--- src/rtl/dtcctf_pkg.sv ---
// Shared definitions for the DTC trigger-frame encoder: frame type codes,
// queued command layout and small helpers used by the top and its FIFO.
package dtcctf_pkg;

    localparam int FRAME_LEN = 17;
    localparam int CMD_W     = 14;

    typedef enum logic [1:0] {
        TRG_PHYS = 2'b00,
        TRG_ECR  = 2'b01,
        TRG_TP   = 2'b10
    } trg_type_e;

    typedef struct packed {
        logic [1:0]  kind;
        logic [11:0] data;
    } cmd_t;

    typedef enum logic [1:0] {
        ST_IDLE,
        ST_LOAD,
        ST_SHIFT,
        ST_GAP
    } enc_state_e;

    // START, TYPE, DATA, even parity over TYPE+DATA, STOP; MSB leaves first.
    function automatic logic [FRAME_LEN-1:0] build_frame(input cmd_t c);
        return {1'b1, c.kind, c.data, ^{c.kind, c.data}, 1'b0};
    endfunction

    function automatic logic [15:0] sat_add16(input logic [15:0] a, input logic [1:0] b);
        logic [16:0] s;
        s = {1'b0, a} + {15'b0, b};
        return s[16] ? 16'hFFFF : s[15:0];
    endfunction

endpackage

--- src/rtl/dtcctf_cmd_fifo.sv ---
// Synchronous command FIFO for pending trigger frames; flush empties it
// without touching the stored words.
module dtcctf_cmd_fifo
    import dtcctf_pkg::*;
#(
    parameter int DEPTH = 4
) (
    input  logic             clk,
    input  logic             rst,
    input  logic             flush,
    input  logic             push,
    input  logic [CMD_W-1:0] wdata,
    input  logic             pop,
    output logic [CMD_W-1:0] rdata,
    output logic             full,
    output logic             empty
);

    localparam int AW = $clog2(DEPTH);
    localparam logic [AW:0] FULL_CNT = (AW+1)'(DEPTH);

    logic [CMD_W-1:0] mem [DEPTH];
    logic [AW-1:0]    wr_ptr;
    logic [AW-1:0]    rd_ptr;
    logic [AW:0]      count;
    logic             do_push;
    logic             do_pop;

    assign full    = (count == FULL_CNT);
    assign empty   = (count == '0);
    assign rdata   = mem[rd_ptr];
    assign do_push = push & ~full;
    assign do_pop  = pop & ~empty;

    always_ff @(posedge clk) begin
        if (do_push && !flush) begin
            mem[wr_ptr] <= wdata;
        end
    end

    always_ff @(posedge clk) begin
        if (rst || flush) begin
            wr_ptr <= '0;
            rd_ptr <= '0;
            count  <= '0;
        end else begin
            if (do_push) begin
                wr_ptr <= wr_ptr + 1'b1;
            end
            if (do_pop) begin
                rd_ptr <= rd_ptr + 1'b1;
            end
            case ({do_push, do_pop})
                2'b10:   count <= count + 1'b1;
                2'b01:   count <= count - 1'b1;
                default: count <= count;
            endcase
        end
    end

endmodule

--- src/rtl/dtcctf_trg_encoder.sv ---
// Serial trigger-frame transmitter: arbitrates physics/ECR/test-pulse requests,
// queues them and shifts 17-bit frames out on trg_ser with a forced idle gap.
module dtcctf_trg_encoder
    import dtcctf_pkg::*;
#(
    parameter int BIT_DIV = 4,
    parameter int QDEPTH  = 4,
    parameter int MIN_GAP = 8
) (
    input  logic        clk0,
    input  logic        rst,
    input  logic [7:0]  cfg,
    input  logic        trg_req,
    input  logic        ecr_req,
    input  logic        tp_req,
    output logic        trg_ser,
    output logic        busy,
    output logic [11:0] evcnt,
    output logic [15:0] sent_cnt,
    output logic [15:0] drop_cnt
);

    localparam int TW = (BIT_DIV > 1) ? $clog2(BIT_DIV) : 1;
    localparam int IW = $clog2((MIN_GAP > FRAME_LEN) ? MIN_GAP : FRAME_LEN);

    logic enable;
    logic invert;
    logic unused_cfg;

    assign enable     = cfg[0];
    assign invert     = cfg[1];
    assign unused_cfg = ^cfg[7:2];

    logic       fifo_full;
    logic       fifo_empty;
    logic       fifo_pop;
    cmd_t       fifo_rdata;
    cmd_t       req_cmd;
    logic [1:0] n_req;
    logic [1:0] n_drop;
    logic       accept;

    // One winner per cycle (ECR > physics > test pulse); the losers are drops.
    always_comb begin
        n_req        = {1'b0, trg_req} + {1'b0, ecr_req} + {1'b0, tp_req};
        req_cmd.kind = TRG_TP;
        req_cmd.data = '0;
        if (ecr_req) begin
            req_cmd.kind = TRG_ECR;
        end else if (trg_req) begin
            req_cmd.kind = TRG_PHYS;
            req_cmd.data = evcnt;
        end
        accept = (n_req != 2'd0) && enable && !fifo_full;
        n_drop = accept ? (n_req - 2'd1) : n_req;
    end

    always_ff @(posedge clk0) begin
        if (rst) begin
            evcnt <= '0;
        end else if (accept) begin
            if (ecr_req) begin
                evcnt <= '0;
            end else if (trg_req) begin
                evcnt <= evcnt + 12'd1;
            end
        end
    end

    always_ff @(posedge clk0) begin
        if (rst) begin
            drop_cnt <= '0;
        end else if (n_drop != 2'd0) begin
            drop_cnt <= sat_add16(drop_cnt, n_drop);
        end
    end

    // Disabling flushes whatever is still queued; the frame on the wire completes.
    dtcctf_cmd_fifo #(
        .DEPTH (QDEPTH)
    ) u_fifo (
        .clk   (clk0),
        .rst   (rst),
        .flush (!enable),
        .push  (accept),
        .wdata (req_cmd),
        .pop   (fifo_pop),
        .rdata (fifo_rdata),
        .full  (fifo_full),
        .empty (fifo_empty)
    );

    enc_state_e           state;
    logic [TW-1:0]        bit_tmr;
    logic [IW-1:0]        bit_idx;
    logic [FRAME_LEN-1:0] shreg;
    logic                 bit_end;

    assign bit_end  = (bit_tmr == TW'(BIT_DIV - 1));
    assign fifo_pop = (state == ST_IDLE) && enable && !fifo_empty;
    assign busy     = (state != ST_IDLE) || !fifo_empty;

    always_ff @(posedge clk0) begin
        if (rst) begin
            state    <= ST_IDLE;
            bit_tmr  <= '0;
            bit_idx  <= '0;
            shreg    <= '0;
            trg_ser  <= invert;
            sent_cnt <= '0;
        end else begin
            trg_ser <= invert;
            bit_tmr <= bit_end ? '0 : bit_tmr + 1'b1;
            case (state)
                ST_IDLE: begin
                    if (fifo_pop) begin
                        shreg <= build_frame(fifo_rdata);
                        state <= ST_LOAD;
                    end
                end
                ST_LOAD: begin
                    trg_ser <= shreg[FRAME_LEN-1] ^ invert;
                    bit_tmr <= '0;
                    bit_idx <= '0;
                    state   <= ST_SHIFT;
                end
                ST_SHIFT: begin
                    if (!bit_end) begin
                        trg_ser <= shreg[FRAME_LEN-1] ^ invert;
                    end else if (bit_idx == IW'(FRAME_LEN - 1)) begin
                        bit_idx  <= '0;
                        sent_cnt <= sat_add16(sent_cnt, 2'd1);
                        state    <= ST_GAP;
                    end else begin
                        bit_idx <= bit_idx + 1'b1;
                        shreg   <= {shreg[FRAME_LEN-2:0], 1'b0};
                        trg_ser <= shreg[FRAME_LEN-2] ^ invert;
                    end
                end
                ST_GAP: begin
                    if (bit_end) begin
                        bit_idx <= bit_idx + 1'b1;
                        if (bit_idx == IW'(MIN_GAP - 1)) begin
                            state <= ST_IDLE;
                        end
                    end
                end
                default: state <= ST_IDLE;
            endcase
        end
    end

endmodule
--- config.mk ---
export PLATFORM = ihp-sg13g2
export DESIGN_NAME = dtcctf_trg_encoder
export DESIGN_NICKNAME = d
export VERILOG_FILES = /design/src/rtl/dtcctf_pkg.sv /design/src/rtl/dtcctf_cmd_fifo.sv /design/src/rtl/dtcctf_trg_encoder.sv
export SDC_FILE = /design/constraint.sdc
export NUM_CORES = 1
export LEC_CHECK = 0
export ABC_CLOCK_PERIOD_IN_PS = 1800
export BUFFER_PORTS_ARGS = -buffer_cell sg13g2_buf_2
export CORE_MARGIN = 20
export CORE_UTILIZATION = 55
export CTS_CLUSTER_SIZE = 7
export DETAILED_ROUTE_END_ITERATION = 12
export PLACE_DENSITY = 0.84
export SYNTH_ARGS = -nofsm -noshare
export SYNTH_HDL_FRONTEND = slang
export SYNTH_HIERARCHICAL = 1
export SYNTH_SLANG_ARGS = --single-unit
--- constraint.sdc ---
create_clock -name clk0 -period 1.8 [get_ports clk0]
set_input_delay 0.09 -clock clk0 [delete_from_list [all_inputs] [get_ports clk0]]
set_output_delay 0.09 -clock clk0 [all_outputs]
set_load 0.01 [all_outputs]
; ---- After elaboration in Yosys (flattened, before gate mapping)
; Memories as Yosys holds them, arrays and structs flattened. A register that Yosys moved wholly into a read port is not among the register bits.
; Cells that the tools add are included.
[totals]
ff_bits = 78
n_memories = 1
elab_cells = 102
latchBits = 0
romBits = 0
ramBits = 56
output_inout_bits = 46
input_bits = 13
[classes]
n_bitwise = 6
multipliers = 0
n_div = 0
add_sub_neg = 12
order_cmp = 0
mux = 31
n_reduce_logical = 26
eq_ne = 15
shift = 0
[mem_list]
columns = name, words, width, rd, rd_clocked_by_memory_dff, wr, line_no
row1 = u_fifo.mem, 4, 14, 1, 1, 1, dtcctf_cmd_fifo.sv:22  ; logic [CMD_W-1:0] mem [DEPTH];
[op_table]
columns = operator, count
row1 = 17-bit two-way mux, 3
row2 = 12-bit two-way mux, 3
row3 = 17-bit one-hot mux with 2 select lines, 1
row4 = 16-bit two-way mux, 2
row5 = 2-bit two-way mux, 9
row6 = "16-bit by 1-bit adder with 17-bit output, second input constant", 1
row7 = 16-bit by 2-bit adder with 17-bit output, 1
row8 = 5-bit two-way mux, 3
row9 = 5-bit one-hot mux with 3 select lines, 1
row10 = 14-bit two-way mux, 1
row11 = 14-bit XOR reduction, 1
row12 = "12-bit by 1-bit adder with 12-bit output, second input constant", 1
row13 = 2-bit nonzero test, 6
row14 = "2-bit inequality test, second input constant", 5
row15 = "2-bit equality test, second input constant", 4
row16 = 2-bit one-hot mux with 4 select lines, 1
row17 = "2-bit by 1-bit adder with 2-bit output, second input constant", 3
row18 = 3-bit one-hot mux with 2 select lines, 1
row19 = 3-bit AND reduction, 2
row20 = "5-bit by 1-bit adder with 5-bit output, second input constant", 1
row21 = "5-bit by 3-bit equality test with 1-bit output, second input constant", 1
row22 = "5-bit equality test, second input constant", 1
row23 = 1-bit logical AND, 5
row24 = 1-bit two-way mux, 5
row25 = 21 further kinds, 28

; ---- Logic depth before layout (Yosys ltp)
; Gate-level depths: netlist of run 1.
[logic_depth]
ltp_word = 9
mapped_depth = 12
ltp_nobuf = 8

; ---- Modules after synthesis
; The synthesis of run 1 kept the hierarchy.
[by_module_without_submodules]
columns = mod, cells_per_inst, seq_area_each_um2, area_per_inst_um2, instances
row1 = dtcctf_trg_encoder, 456, 3429.2, 7259.3, 1
row2 = dtcctf_cmd_fifo, 200, 3184.3, 5630.1, 1

; ---- Worst setup path after synthesis of run 1
; No wires, ideal clock.
[synth_path]
kind = register to register
from = reg u_fifo.count[0]
to = reg drop_cnt[12]
synth_period_minus_slack_ps = 1503
arrival_time_ps = 1365
path_stages_with_launch = 13
setup_slack_ps = 297
cell_sequence = dfrbpq_1 -> buf_16 -> nor2_2 -> and2_1 -> nor2b_1 -> buf_2 -> a221oi_1 -> o21ai_1 -> buf_1 -> a21oi_1 -> buf_2 -> nand3_1 -> a221oi_1
[synth_via]
elab_chain_len = 6
elab_cells_between_ends = 7
[synth_rtl]
columns = element, line_no
row1 = from (decl), dtcctf_cmd_fifo.sv:25  ; logic [AW:0] count;
row2 = from (signal assigned), dtcctf_cmd_fifo.sv:54  ; 2'b10: count <= count + 1'b1;
row3 = from (signal assigned), dtcctf_cmd_fifo.sv:55  ; 2'b01: count <= count - 1'b1;
row4 = from (signal assigned), dtcctf_cmd_fifo.sv:56  ; default: count <= count;
row5 = 3-bit equality test (*), dtcctf_cmd_fifo.sv:29  ; assign full = (count == FULL_CNT);
row6 = via fifo_full, dtcctf_trg_encoder.sv:34  ; logic fifo_full;
row7 = 1-bit zero test (*), dtcctf_trg_encoder.sv:54  ; accept = (n_req != 2'd0) && enable && !fifo_full;
row8 = 1-bit logical AND (*), dtcctf_trg_encoder.sv:54
row9 = 2-bit two-way mux (*), dtcctf_trg_encoder.sv:55  ; n_drop = accept ? (n_req - 2'd1) : n_req;
row10 = 16-bit by 2-bit adder with 17-bit output, dtcctf_pkg.sv:33  ; s = {1'b0, a} + {15'b0, b};
row11 = 16-bit two-way mux, dtcctf_pkg.sv:34  ; return s[16] ? 16'hFFFF : s[15:0];
row12 = to (signal assigned), dtcctf_trg_encoder.sv:74  ; drop_cnt <= sat_add16(drop_cnt, n_drop);
row13 = to (decl), dtcctf_trg_encoder.sv:20  ; output logic [15:0] drop_cnt
; The timed path passes the listed nets; every way through them passes the cells marked *.
; A chain may end at the register's enable or synchronous reset.

; ---- Final worst setup path of run 1
[layout_path]
from = reg u_fifo.count[1]
to = mem u_fifo.mem[3][8]
[layout_via]
elab_chain_len = 7
elab_cells_between_ends = 8
[layout_rtl]
columns = element, line_no
row1 = 3-bit equality test, dtcctf_cmd_fifo.sv:29
row2 = via fifo_full, dtcctf_trg_encoder.sv:34
row3 = 1-bit zero test, dtcctf_trg_encoder.sv:54
row4 = 1-bit logical AND, dtcctf_trg_encoder.sv:54
row5 = via accept, dtcctf_trg_encoder.sv:41  ; logic accept;
row6 = 1-bit bitwise AND, dtcctf_cmd_fifo.sv:32  ; assign do_push = push & ~full;
row7 = 1-bit logical AND, dtcctf_cmd_fifo.sv:36  ; if (do_push && !flush) begin
row8 = 1-bit two-way mux, dtcctf_cmd_fifo.sv:36
row9 = 1-bit two-way mux (not written as such), dtcctf_cmd_fifo.sv:37  ; mem[wr_ptr] <= wdata;
row10 = to (decl), dtcctf_cmd_fifo.sv:22
; The timed path passes the listed nets, and every way through them passes these cells.

==> flow_summary.ini, run 1 <==
[timing]
skew_ps = 11.02
hold_viol = 0
finalSetupViolCount = 0
period_needed_ps = 1643
relSlewSlack_pct = 84.17
fmax_mhz = 608.7
fanout_violations = 1
drv_slew = 0
setup_tns_ps = 0
rsz0062_at_grt = no
timing.final.crit_share_pct = 91.26
tightest_slew_ps = 396.8

[floorplan]
row_count = 39
initial_utilization_pct = 57.28
die_h_um = 193.1
die-area_um2 = 37280
die_x_um = 193.1
io-pin-count = 59
coreArea_um2 = 22500
tap_cells = 0

[clock_tree]
numClockSinks = 135
clock-root-buffer = buf_8
clock_latency_ps = 370
clock_path_buffers = 3
cts_tree = built
path_clk_slew_ps = 20
htreeDepth = 5
cts_buffers = 49

[routing]
wl_metal3_um = 8896
wl_metal2_um = 12600
drt_iter0_markers = 328
drc = 0
dr_wl_metal4_um = 819
routed_wl_um = 22320
vias = 5362
wire_per_inst_um = 24.93
viasPerCell = 5.991
highest_layer = Metal4
firstDrtPassIters = 4
postRouteAntennaNets = 0

[layout]
most-common-layout-cells = dfrbpq_1 (135), tiehi (135), nor2_1 (70)
stdcell_count = 895
nFillCells = 921
n_antenna_cell = 0
syn_to_final_growth_pct = 20.88
drive_above_1_share_pct = 13.52
register_area_um2 = 6613
final_net_count = 903
multiInputGateArea_um2 = 5479

[grt]
grt-ovfl-total = 0
grt_max_degree = 17
grt_antenna_before_repair = 0
grt_usage_pct = 8.265
grt_pass1_wl_um = 35910
grt_pass1_vias = 5474

[run_status]
violations = fanout limit
status = finished, violations left

[synth]
ys_seq_area_share_pct = 51.31
ys_ff_latch = 135
syn_area_um2 = 12890
synth_xor_xnor_area_share_pct = 5.293
synth_ff_type = dfrbpq_1
syn_inst = 656
synth_cell_types = 35
synth_comb_area_leader = simple AND/OR/NAND/NOR gates
synthSimpleGateAreaFrac_pct = 17.50
syn_area_per_cell_um2 = 19.65
synth_compound_area_share_pct = 5.292
synth_warnings = 4
synthMuxAreaShare_pct = 14.39

[hold_path]
hold_path_depth = 3
hp-class = primary input to flip-flop

[power]
p_per_area_nw_per_um2 = 525.4
p_leak_nw = 553.8
total_power_mw = 8.185
vdd_drop_max_v = 0.01628

[placed_design]
gp_congestion = 0.4799
hpwlAfterDp_um = 15330
port_buffers = 52
place_inst = 837

[setup_path]
rr_worst_depth = 9
cp_max_fo = 8
cp-start-kind = flip-flop
critPathKind = flip-flop to flip-flop
worstSetupEndpointType = flip-flop
cp.arrival_ps = 1890
cp.required_ps = 2040

[job]
cap_violations = 0
[path summary, 6_finish.rpt]
check / slack [ps] / start / to
worst min register to register: 270 / bit_tmr[0] / bit_tmr[0]
worst max register to register: 160 / u_fifo/count[1] / u_fifo/mem[3][8]
worst max-delay path: 160 / u_fifo/count[1] / u_fifo/mem[3][8]
worst min-delay path: 30 / cfg[0] / state[0]
[logic make-up (layout without fill, tap and decap cells)]
logic type             Yosys count  in the layout
AND/OR/NAND/NOR                249            249
flip-flops                     135            135
multiplexers                    86             86
buffers and inverters           69            175
AO/OA/AOI/OAI                   68             68
XOR/XNOR                        47             47
other                            2            135
[what timing repair did]
action,4_1_cts,5_1_grt
setup buffers,0,0
hold endpoints to repair,3,0
endpoints found under the setup margin,0,8
hold buffers,2,0
gates resized for setup,0,1
[metal layers]
layer	global-route usage, %	vias to the layer above
Metal5	0	-
Metal2	22.37	2456
Metal3	11.78	168
Metal1	-	2738
Metal4	0.1326	0
[worst max-delay path, cell delays in order, from the launching register on]
cell	delay (ps)
dfrbpq_1	180
nor2_2	50
and2_1	80
nand2b_1	150
nor2_1	120
inv_1	70
a21oi_2	120
and3_1	310
buf_2	230
mux2_1	200
[metrics by stage]
stage | hold WS, ps | utilization [%] | setup slack, ps | instance area (um2)
floorplan | 168.6 | - | 297.2 | 13850
global placement | 237.3 | 62.22 | 223.5 | 14000
detailed placement | 243.9 | 62.22 | 186.8 | 14000
CTS | 4.660 | 69.21 | 146.7 | 15570
global route | 32.66 | 69.24 | 54.20 | 15580
finish | 28.19 | 69.24 | 157.3 | 15580
[cells in the mapped netlist (11+ instances only)]
cell,number,area [um2]
a21oi_1,39,353.8
and2_1,24,217.7
and3_1,12,152.4
buf_1,25,181.4
buf_2,11,99.79
dfrbpq_1,135,6613
inv_1,19,103.4
mux2_1,64,1161
mux4_1,14,533.4
nand2_1,28,203.2
nand3_1,17,154.2
nand4_1,13,141.5
nor2_1,70,508.0
nor2b_1,16,145.2
nor3_1,35,317.5
o21ai_1,14,127.0
xnor2_1,30,435.5
xor2_1,17,246.8
[registers in the layout, indices dropped and copies added (netlist names), named ones only]
name and count:
u_fifo/count 3, sent_cnt 16, u_fifo/wr_ptr 2, evcnt 12
drop_cnt 16, trg_ser 1, u_fifo/mem 56, bit_tmr 2
bit_idx 5, shreg 16, u_fifo/rd_ptr 2, state 2
[layout make-up]
cell class                      count  share of cell area, %
Timing Repair Buffer              100                  5.532
Inverter                           19                 0.6638
Tie cell                          135                  6.289
Clock buffer                       49                  9.654
Clock inverter                      7                 0.2446
Sequential cell                   135                  42.45
Multi-Input combinational cell    450                  35.17
[where the power goes]
group	switching, mW	internal [mW]	total, mW
clock network	1.11	2.64	3.75
logic	0.157	0.104	0.261
registers	0.0306	4.14	4.17
total	1.30	6.88	8.19
No activity file was read; power rests on OpenSTA's default activity.
==> run 2: changes to the inputs <==
--- a/config.mk
+++ b/config.mk
@@ -8,11 +8,13 @@
 export ABC_CLOCK_PERIOD_IN_PS = 1800
 export BUFFER_PORTS_ARGS = -buffer_cell sg13g2_buf_2
 export CORE_MARGIN = 20
-export CORE_UTILIZATION = 55
+export CORE_UTILIZATION = 58
 export CTS_CLUSTER_SIZE = 7
 export DETAILED_ROUTE_END_ITERATION = 12
-export PLACE_DENSITY = 0.84
+export PLACE_DENSITY = 0.88
+export REMOVE_ABC_BUFFERS = 1
 export SYNTH_ARGS = -nofsm -noshare
 export SYNTH_HDL_FRONTEND = slang
 export SYNTH_HIERARCHICAL = 1
 export SYNTH_SLANG_ARGS = --single-unit
+export TNS_END_PERCENT = 30
==> flow_summary.ini, run 2 (synthesis gave the netlist of run 1 again) <==
[setup_path]
cp.arrival_ps = 1950
cp.required_ps = 2040
max_stage_delay_ps = 260
cp_max_fo = 8
cp-start-kind = flip-flop
r2r-end = u_fifo/mem[0][6]
rr_worst_depth = 9
r2r-start = u_fifo/count[0]
critPathKind = flip-flop to flip-flop
worstSetupEndpointType = flip-flop
r2r_setup_slack_ps = 90
cp_cell_sequence = nor2_2, and2_1, nand2b_1, nor2_1, inv_1, a21oi_2, nand3b_1, buf_1, mux2_1
crit_slowest_cell = buf_1

[run_status]
violations = fanout limit
status = finished, violations left

[placed_design]
place_inst = 835
hpwlAfterDp_um = 15680
dp_worst_setup_slack_ps = 174.3
port_buffers = 52
placed_area_um2 = 14000
gp_congestion = 0.5100

[layout]
most-common-layout-cells = dfrbpq_1 (135), tiehi (135), nor2_1 (69)
multiInputGateArea_um2 = 5490
nFillCells = 817
syn_to_final_growth_pct = 21.24
n_antenna_cell = 0
register_area_um2 = 6613
stdcell_area_um2 = 15630
final_net_count = 903
regMostFlops = u_fifo/mem
stdcell_count = 895
drive_above_1_share_pct = 13.97
largest_reg_flops = 56

[clock_tree]
clock-root-buffer = buf_8
cts_buffers = 49
htreeDepth = 5
postCtsSetupBuffers = 0
clock_latency_ps = 370
numClockSinks = 135
clock_path_buffers = 3
cts_tree = built
path_clk_slew_ps = 30

[timing]
period_needed_ps = 1706
fanout_violations = 1
finalSetupViolCount = 0
relSlewSlack_pct = 85.34
timing.final.crit_share_pct = 94.77
skew_ps = 8.672
fmax_mhz = 586.2
drv_slew = 0
layout_setup_ws_ps = 94.14
hold_viol = 0
tightest_slew_ps = 367.7

[grt]
grt_max_degree = 17
grt-ovfl-total = 0
grt_pass1_vias = 5655
grt_usage_pct = 9.603
grt_antenna_before_repair = 0
grt_pass1_wl_um = 39530

[routing]
firstDrtPassIters = 5
drt_iter0_markers = 385
drc = 0
viasPerCell = 6.406
postRouteAntennaNets = 0
wire_per_inst_um = 28.72
vias = 5733
routed_wl_um = 25700

[power]
total_power_mw = 8.228
p_per_area_nw_per_um2 = 526.5
p_leak_nw = 483.6
vdd_drop_max_v = 0.008640

[hold_path]
hold_end = evcnt[0]
hp-start = ecr_req
hp-class = primary input to flip-flop
hold_path_depth = 4

[floorplan]
die-area_um2 = 35750
initial_utilization_pct = 60.31
die_x_um = 189.1
coreArea_um2 = 21370
io-pin-count = 59
tap_cells = 0
row_count = 38
die_h_um = 189.1

[job]
cap_violations = 0
-- run 2: worst max-delay path by stage --
stage | start | end | slack [ps] | cells after the start
after floorplan | u_fifo/count[1] | u_fifo/mem[0][0] | 50 | 8
after global placement | u_fifo/count[1] | drop_cnt[13] | 240 | 9
after detailed placement | u_fifo/count[1] | drop_cnt[13] | 170 | 9
after CTS | u_fifo/count[1] | drop_cnt[12] | 20 | 9
after global routing | u_fifo/count[0] | u_fifo/mem[0][6] | -30 | 9
final | u_fifo/count[0] | u_fifo/mem[0][6] | 90 | 9
-- run 2: area by class of cell --
cell class / count / share of cell area [%]
flip-flops and latches: 135 / 42.32
tie cells: 135 / 6.270
multi-input cells: 450 / 35.13
clock buffers: 49 / 9.625
clock inverters: 7 / 0.2438
repair buffers: 100 / 5.747
inverters: 19 / 0.6618
-- run 2: per-stage QoR --
stage / TNS, ps / hold WS (ps) / util, %
global route: -96.63 / 134.9 / 73.12
detailed placement: 0 / 247.6 / 65.51
global placement: 0 / 237.7 / 65.51
floorplan: 0 / 142.7 / -
finish: 0 / 152.9 / 73.12
CTS: 0 / 124.9 / 73.03
-- run 2: critical path: cells and delay by family (launching register included) --
kind / cells / cell delay [ps]
buf+inv: 2 / 340
simple gates: 5 / 710
flops: 1 / 200
mux: 1 / 200
compound gates: 1 / 130
-- run 2: power by group --
group / switching, mW / internal [mW]
combinational: 0.173 / 0.107
sequential: 0.0319 / 4.14
clock: 1.13 / 2.64
total: 1.34 / 6.89
-- run 2: per-layer routing --
metal	up-vias	wire (um)	track usage (%)
Metal5	-	0	0
Metal4	0	2185	1.193
Metal3	308	9388	12.42
Metal2	2676	14130	26.63
Metal1	2749	-	-
-- run 2: what timing repair did --
item                       CTS  global route
resized for setup            0             5
hold endpoints to repair     5             0
setup endpoints to repair    0            22
hold buffers                 4             0
==> run 3: changes to the inputs <==
--- a/config.mk
+++ b/config.mk
@@ -15,6 +15,5 @@
 export REMOVE_ABC_BUFFERS = 1
 export SYNTH_ARGS = -nofsm -noshare
 export SYNTH_HDL_FRONTEND = slang
-export SYNTH_HIERARCHICAL = 1
 export SYNTH_SLANG_ARGS = --single-unit
 export TNS_END_PERCENT = 30
==> flow_summary.ini, run 3 <==
[grt]
grt-ovfl-total = 0
grt_pass1_wl_um = 40800
grt_max_degree = 17
grt_usage_pct = 9.859
grt_antenna_before_repair = 0
grt_pass1_vias = 5970

[clock_tree]
path_clk_slew_ps = 30
clock_path_buffers = 3
numClockSinks = 135
clock-root-buffer = buf_8
cts_tree = built
clock_latency_ps = 370
htreeDepth = 5
cts_resized = 0
cts_buffers = 49

[synth]
yosysTopAreaCellShare_pct = 52.51
synth_warnings = 1
yosys.cell_count.top_type = dfrbpq_1
syn_inst = 712
synth_ff_type = dfrbpq_1
synthTopCellsByArea = dfrbpq_1 (53%), o21ai_1 (5.8%), nand2_1 (5.1%)
ys_ff_latch = 135
syn_area_um2 = 12600
synth_commonest_cells = dfrbpq_1 (135), nand2_1 (89), o21ai_1 (80)
syn_area_per_cell_um2 = 17.69
ys_seq_area_share_pct = 52.51
yosysTopAreaCell = dfrbpq_1
synth_cell_types = 36

[power]
p_per_area_nw_per_um2 = 585.7
total_power_mw = 9.074
pwr-share-seq_pct = 49.7
p_leak_nw = 474.3
vdd_drop_max_v = 0.008592
p_comb_share_pct = 8.8
switching_share_pct = 18.98
clkPwrFrac_pct = 41.5
internal_power_mw = 7.351
power_switching_mw = 1.722

[timing]
whs_ps = 74.33
fanout_violations = 1
skew_ps = 8.141
layout_setup_ws_ps = 129.2
tightest_slew_ps = 469.7
setup_tns_ps = 0
period_needed_ps = 1671
drv_slew = 0
hold_viol = 0
fmax_mhz = 598.5
finalSetupViolCount = 0
rsz0062_at_grt = no
timing.final.crit_share_pct = 92.82
relSlewSlack_pct = 81.27

[floorplan]
die_x_um = 187.4
initial_utilization_pct = 59.70
die-area_um2 = 35110
die_h_um = 187.4
row_count = 38
coreArea_um2 = 21100
tap_cells = 0
io-pin-count = 59

[routing]
dr_wl_metal4_um = 1851
firstDrtPassIters = 5
wire_per_inst_um = 26.74
drt_iter0_markers = 483
postRouteAntennaNets = 0
wl_metal2_um = 14060
wl_metal3_um = 9645
highest_layer = Metal5
drc = 0
viasPerCell = 6.392
vias = 6111
routed_wl_um = 25570

[hold_path]
hp-class = primary input to flip-flop

[placed_design]
port_buffers = 52
hpwlAfterDp_um = 15390
dp_worst_setup_slack_ps = 218.1
gp_congestion = 0.5058

[setup_path]
r2r_setup_slack_ps = 130
crit_slowest_cell = dfrbpq_1
cp.arrival_ps = 1900
max_stage_delay_ps = 250
cp-start-kind = flip-flop
cp.required_ps = 2030
critPathKind = flip-flop to flip-flop
crit_family = buffers and inverters
crit_buf_inv = 4
cp_max_fo = 8
worstSetupEndpointType = flip-flop
cp_cell_sequence = inv_1, o21ai_1, buf_2, buf_1, nor2_1, nand2_1, or2_1, buf_1, nand2_1, o21ai_1

[layout]
n_antenna_cell = 0
regMostFlops = u_fifo.mem
nFillCells = 803
multiInputGateArea_um2 = 5305
syn_to_final_growth_pct = 22.99
register_area_um2 = 6613
most-common-layout-cells = dfrbpq_1 (135), tiehi (135), nand2_1 (89)
largest_reg_flops = 56
drive_above_1_share_pct = 12.55
final_core_util_pct = 73.43
final_net_count = 964

[run_status]
status = finished, violations left
violations = fanout limit

[job]
cap_violations = 0
-- run 3: final timing paths --
kind,startpoint,to,cells past startpoint
setup / recovery,u_fifo.count[2],u_fifo.mem[1][1],10
hold / removal,ecr_req,u_fifo.mem[3][12],3
setup reg to reg,u_fifo.count[2],u_fifo.mem[1][1],10
hold reg to reg,bit_tmr[0],bit_tmr[0],1
-- run 3: final cells by class --
class	count	area share, %
Clock inverter	7	0.2460
Tie cell	135	6.325
Inverter	15	0.5388
Sequential cell	135	42.69
Timing Repair Buffer	110	6.243
Multi-Input combinational cell	505	34.25
Clock buffer	49	9.710
-- run 3: cell families (layout without fill, tap and decap cells) --
| family | Yosys count | after routing | synth area share, % |
|---|---|---|---|
| buf+inv | 71 | 181 | 5.316 |
| mux | 31 | 31 | 6.699 |
| simple gates | 291 | 291 | 20.11 |
| flops | 135 | 135 | 52.51 |
| compound gates | 141 | 141 | 10.47 |
| xor+xnor | 42 | 42 | 4.840 |
| other cells | 1 | 135 | 0.05762 |
-- run 3: power groups by stage --
stage | Clock, mW | Combinational [mW] | Sequential, mW
after floorplan | 0 | 0.526 | 4.51
after global placement | 0 | 0.700 | 4.53
after detailed placement | 0 | 0.725 | 4.54
after CTS | 3.76 | 0.773 | 4.51
after global routing | 3.91 | 0.877 | 4.53
final | 3.76 | 0.800 | 4.51
-- run 3: per-stage QoR --
step | instance area (um2) | cells
final | 15490 | 956
after global routing | 15490 | 956
after CTS | 15480 | 955
after detailed placement | 13910 | 897
after global placement | 13910 | 897
after floorplan | 12980 | 790
-- run 3: what timing repair did --
item / in CTS / in global routing
setup endpoints to repair: 0 / 7
setup buffers: 0 / 1
hold endpoints to repair: 5 / 0
hold buffers: 2 / 0
-- run 3: metal layers --
layer   GRT usage, %  vias up
Metal3         12.83      295
Metal1             -     2932
Metal2         27.83     2880
Metal5             0        -
Metal4        0.6557        4
-- run 3: worst reg2reg max path, delay by kind of cell, from the launching register on --
family	cells	stage delay (ps)
buffers and inverters	4	610
DFF	1	250
and+or+nand+nor	4	480
AOI/OAI and AO/OA	2	200
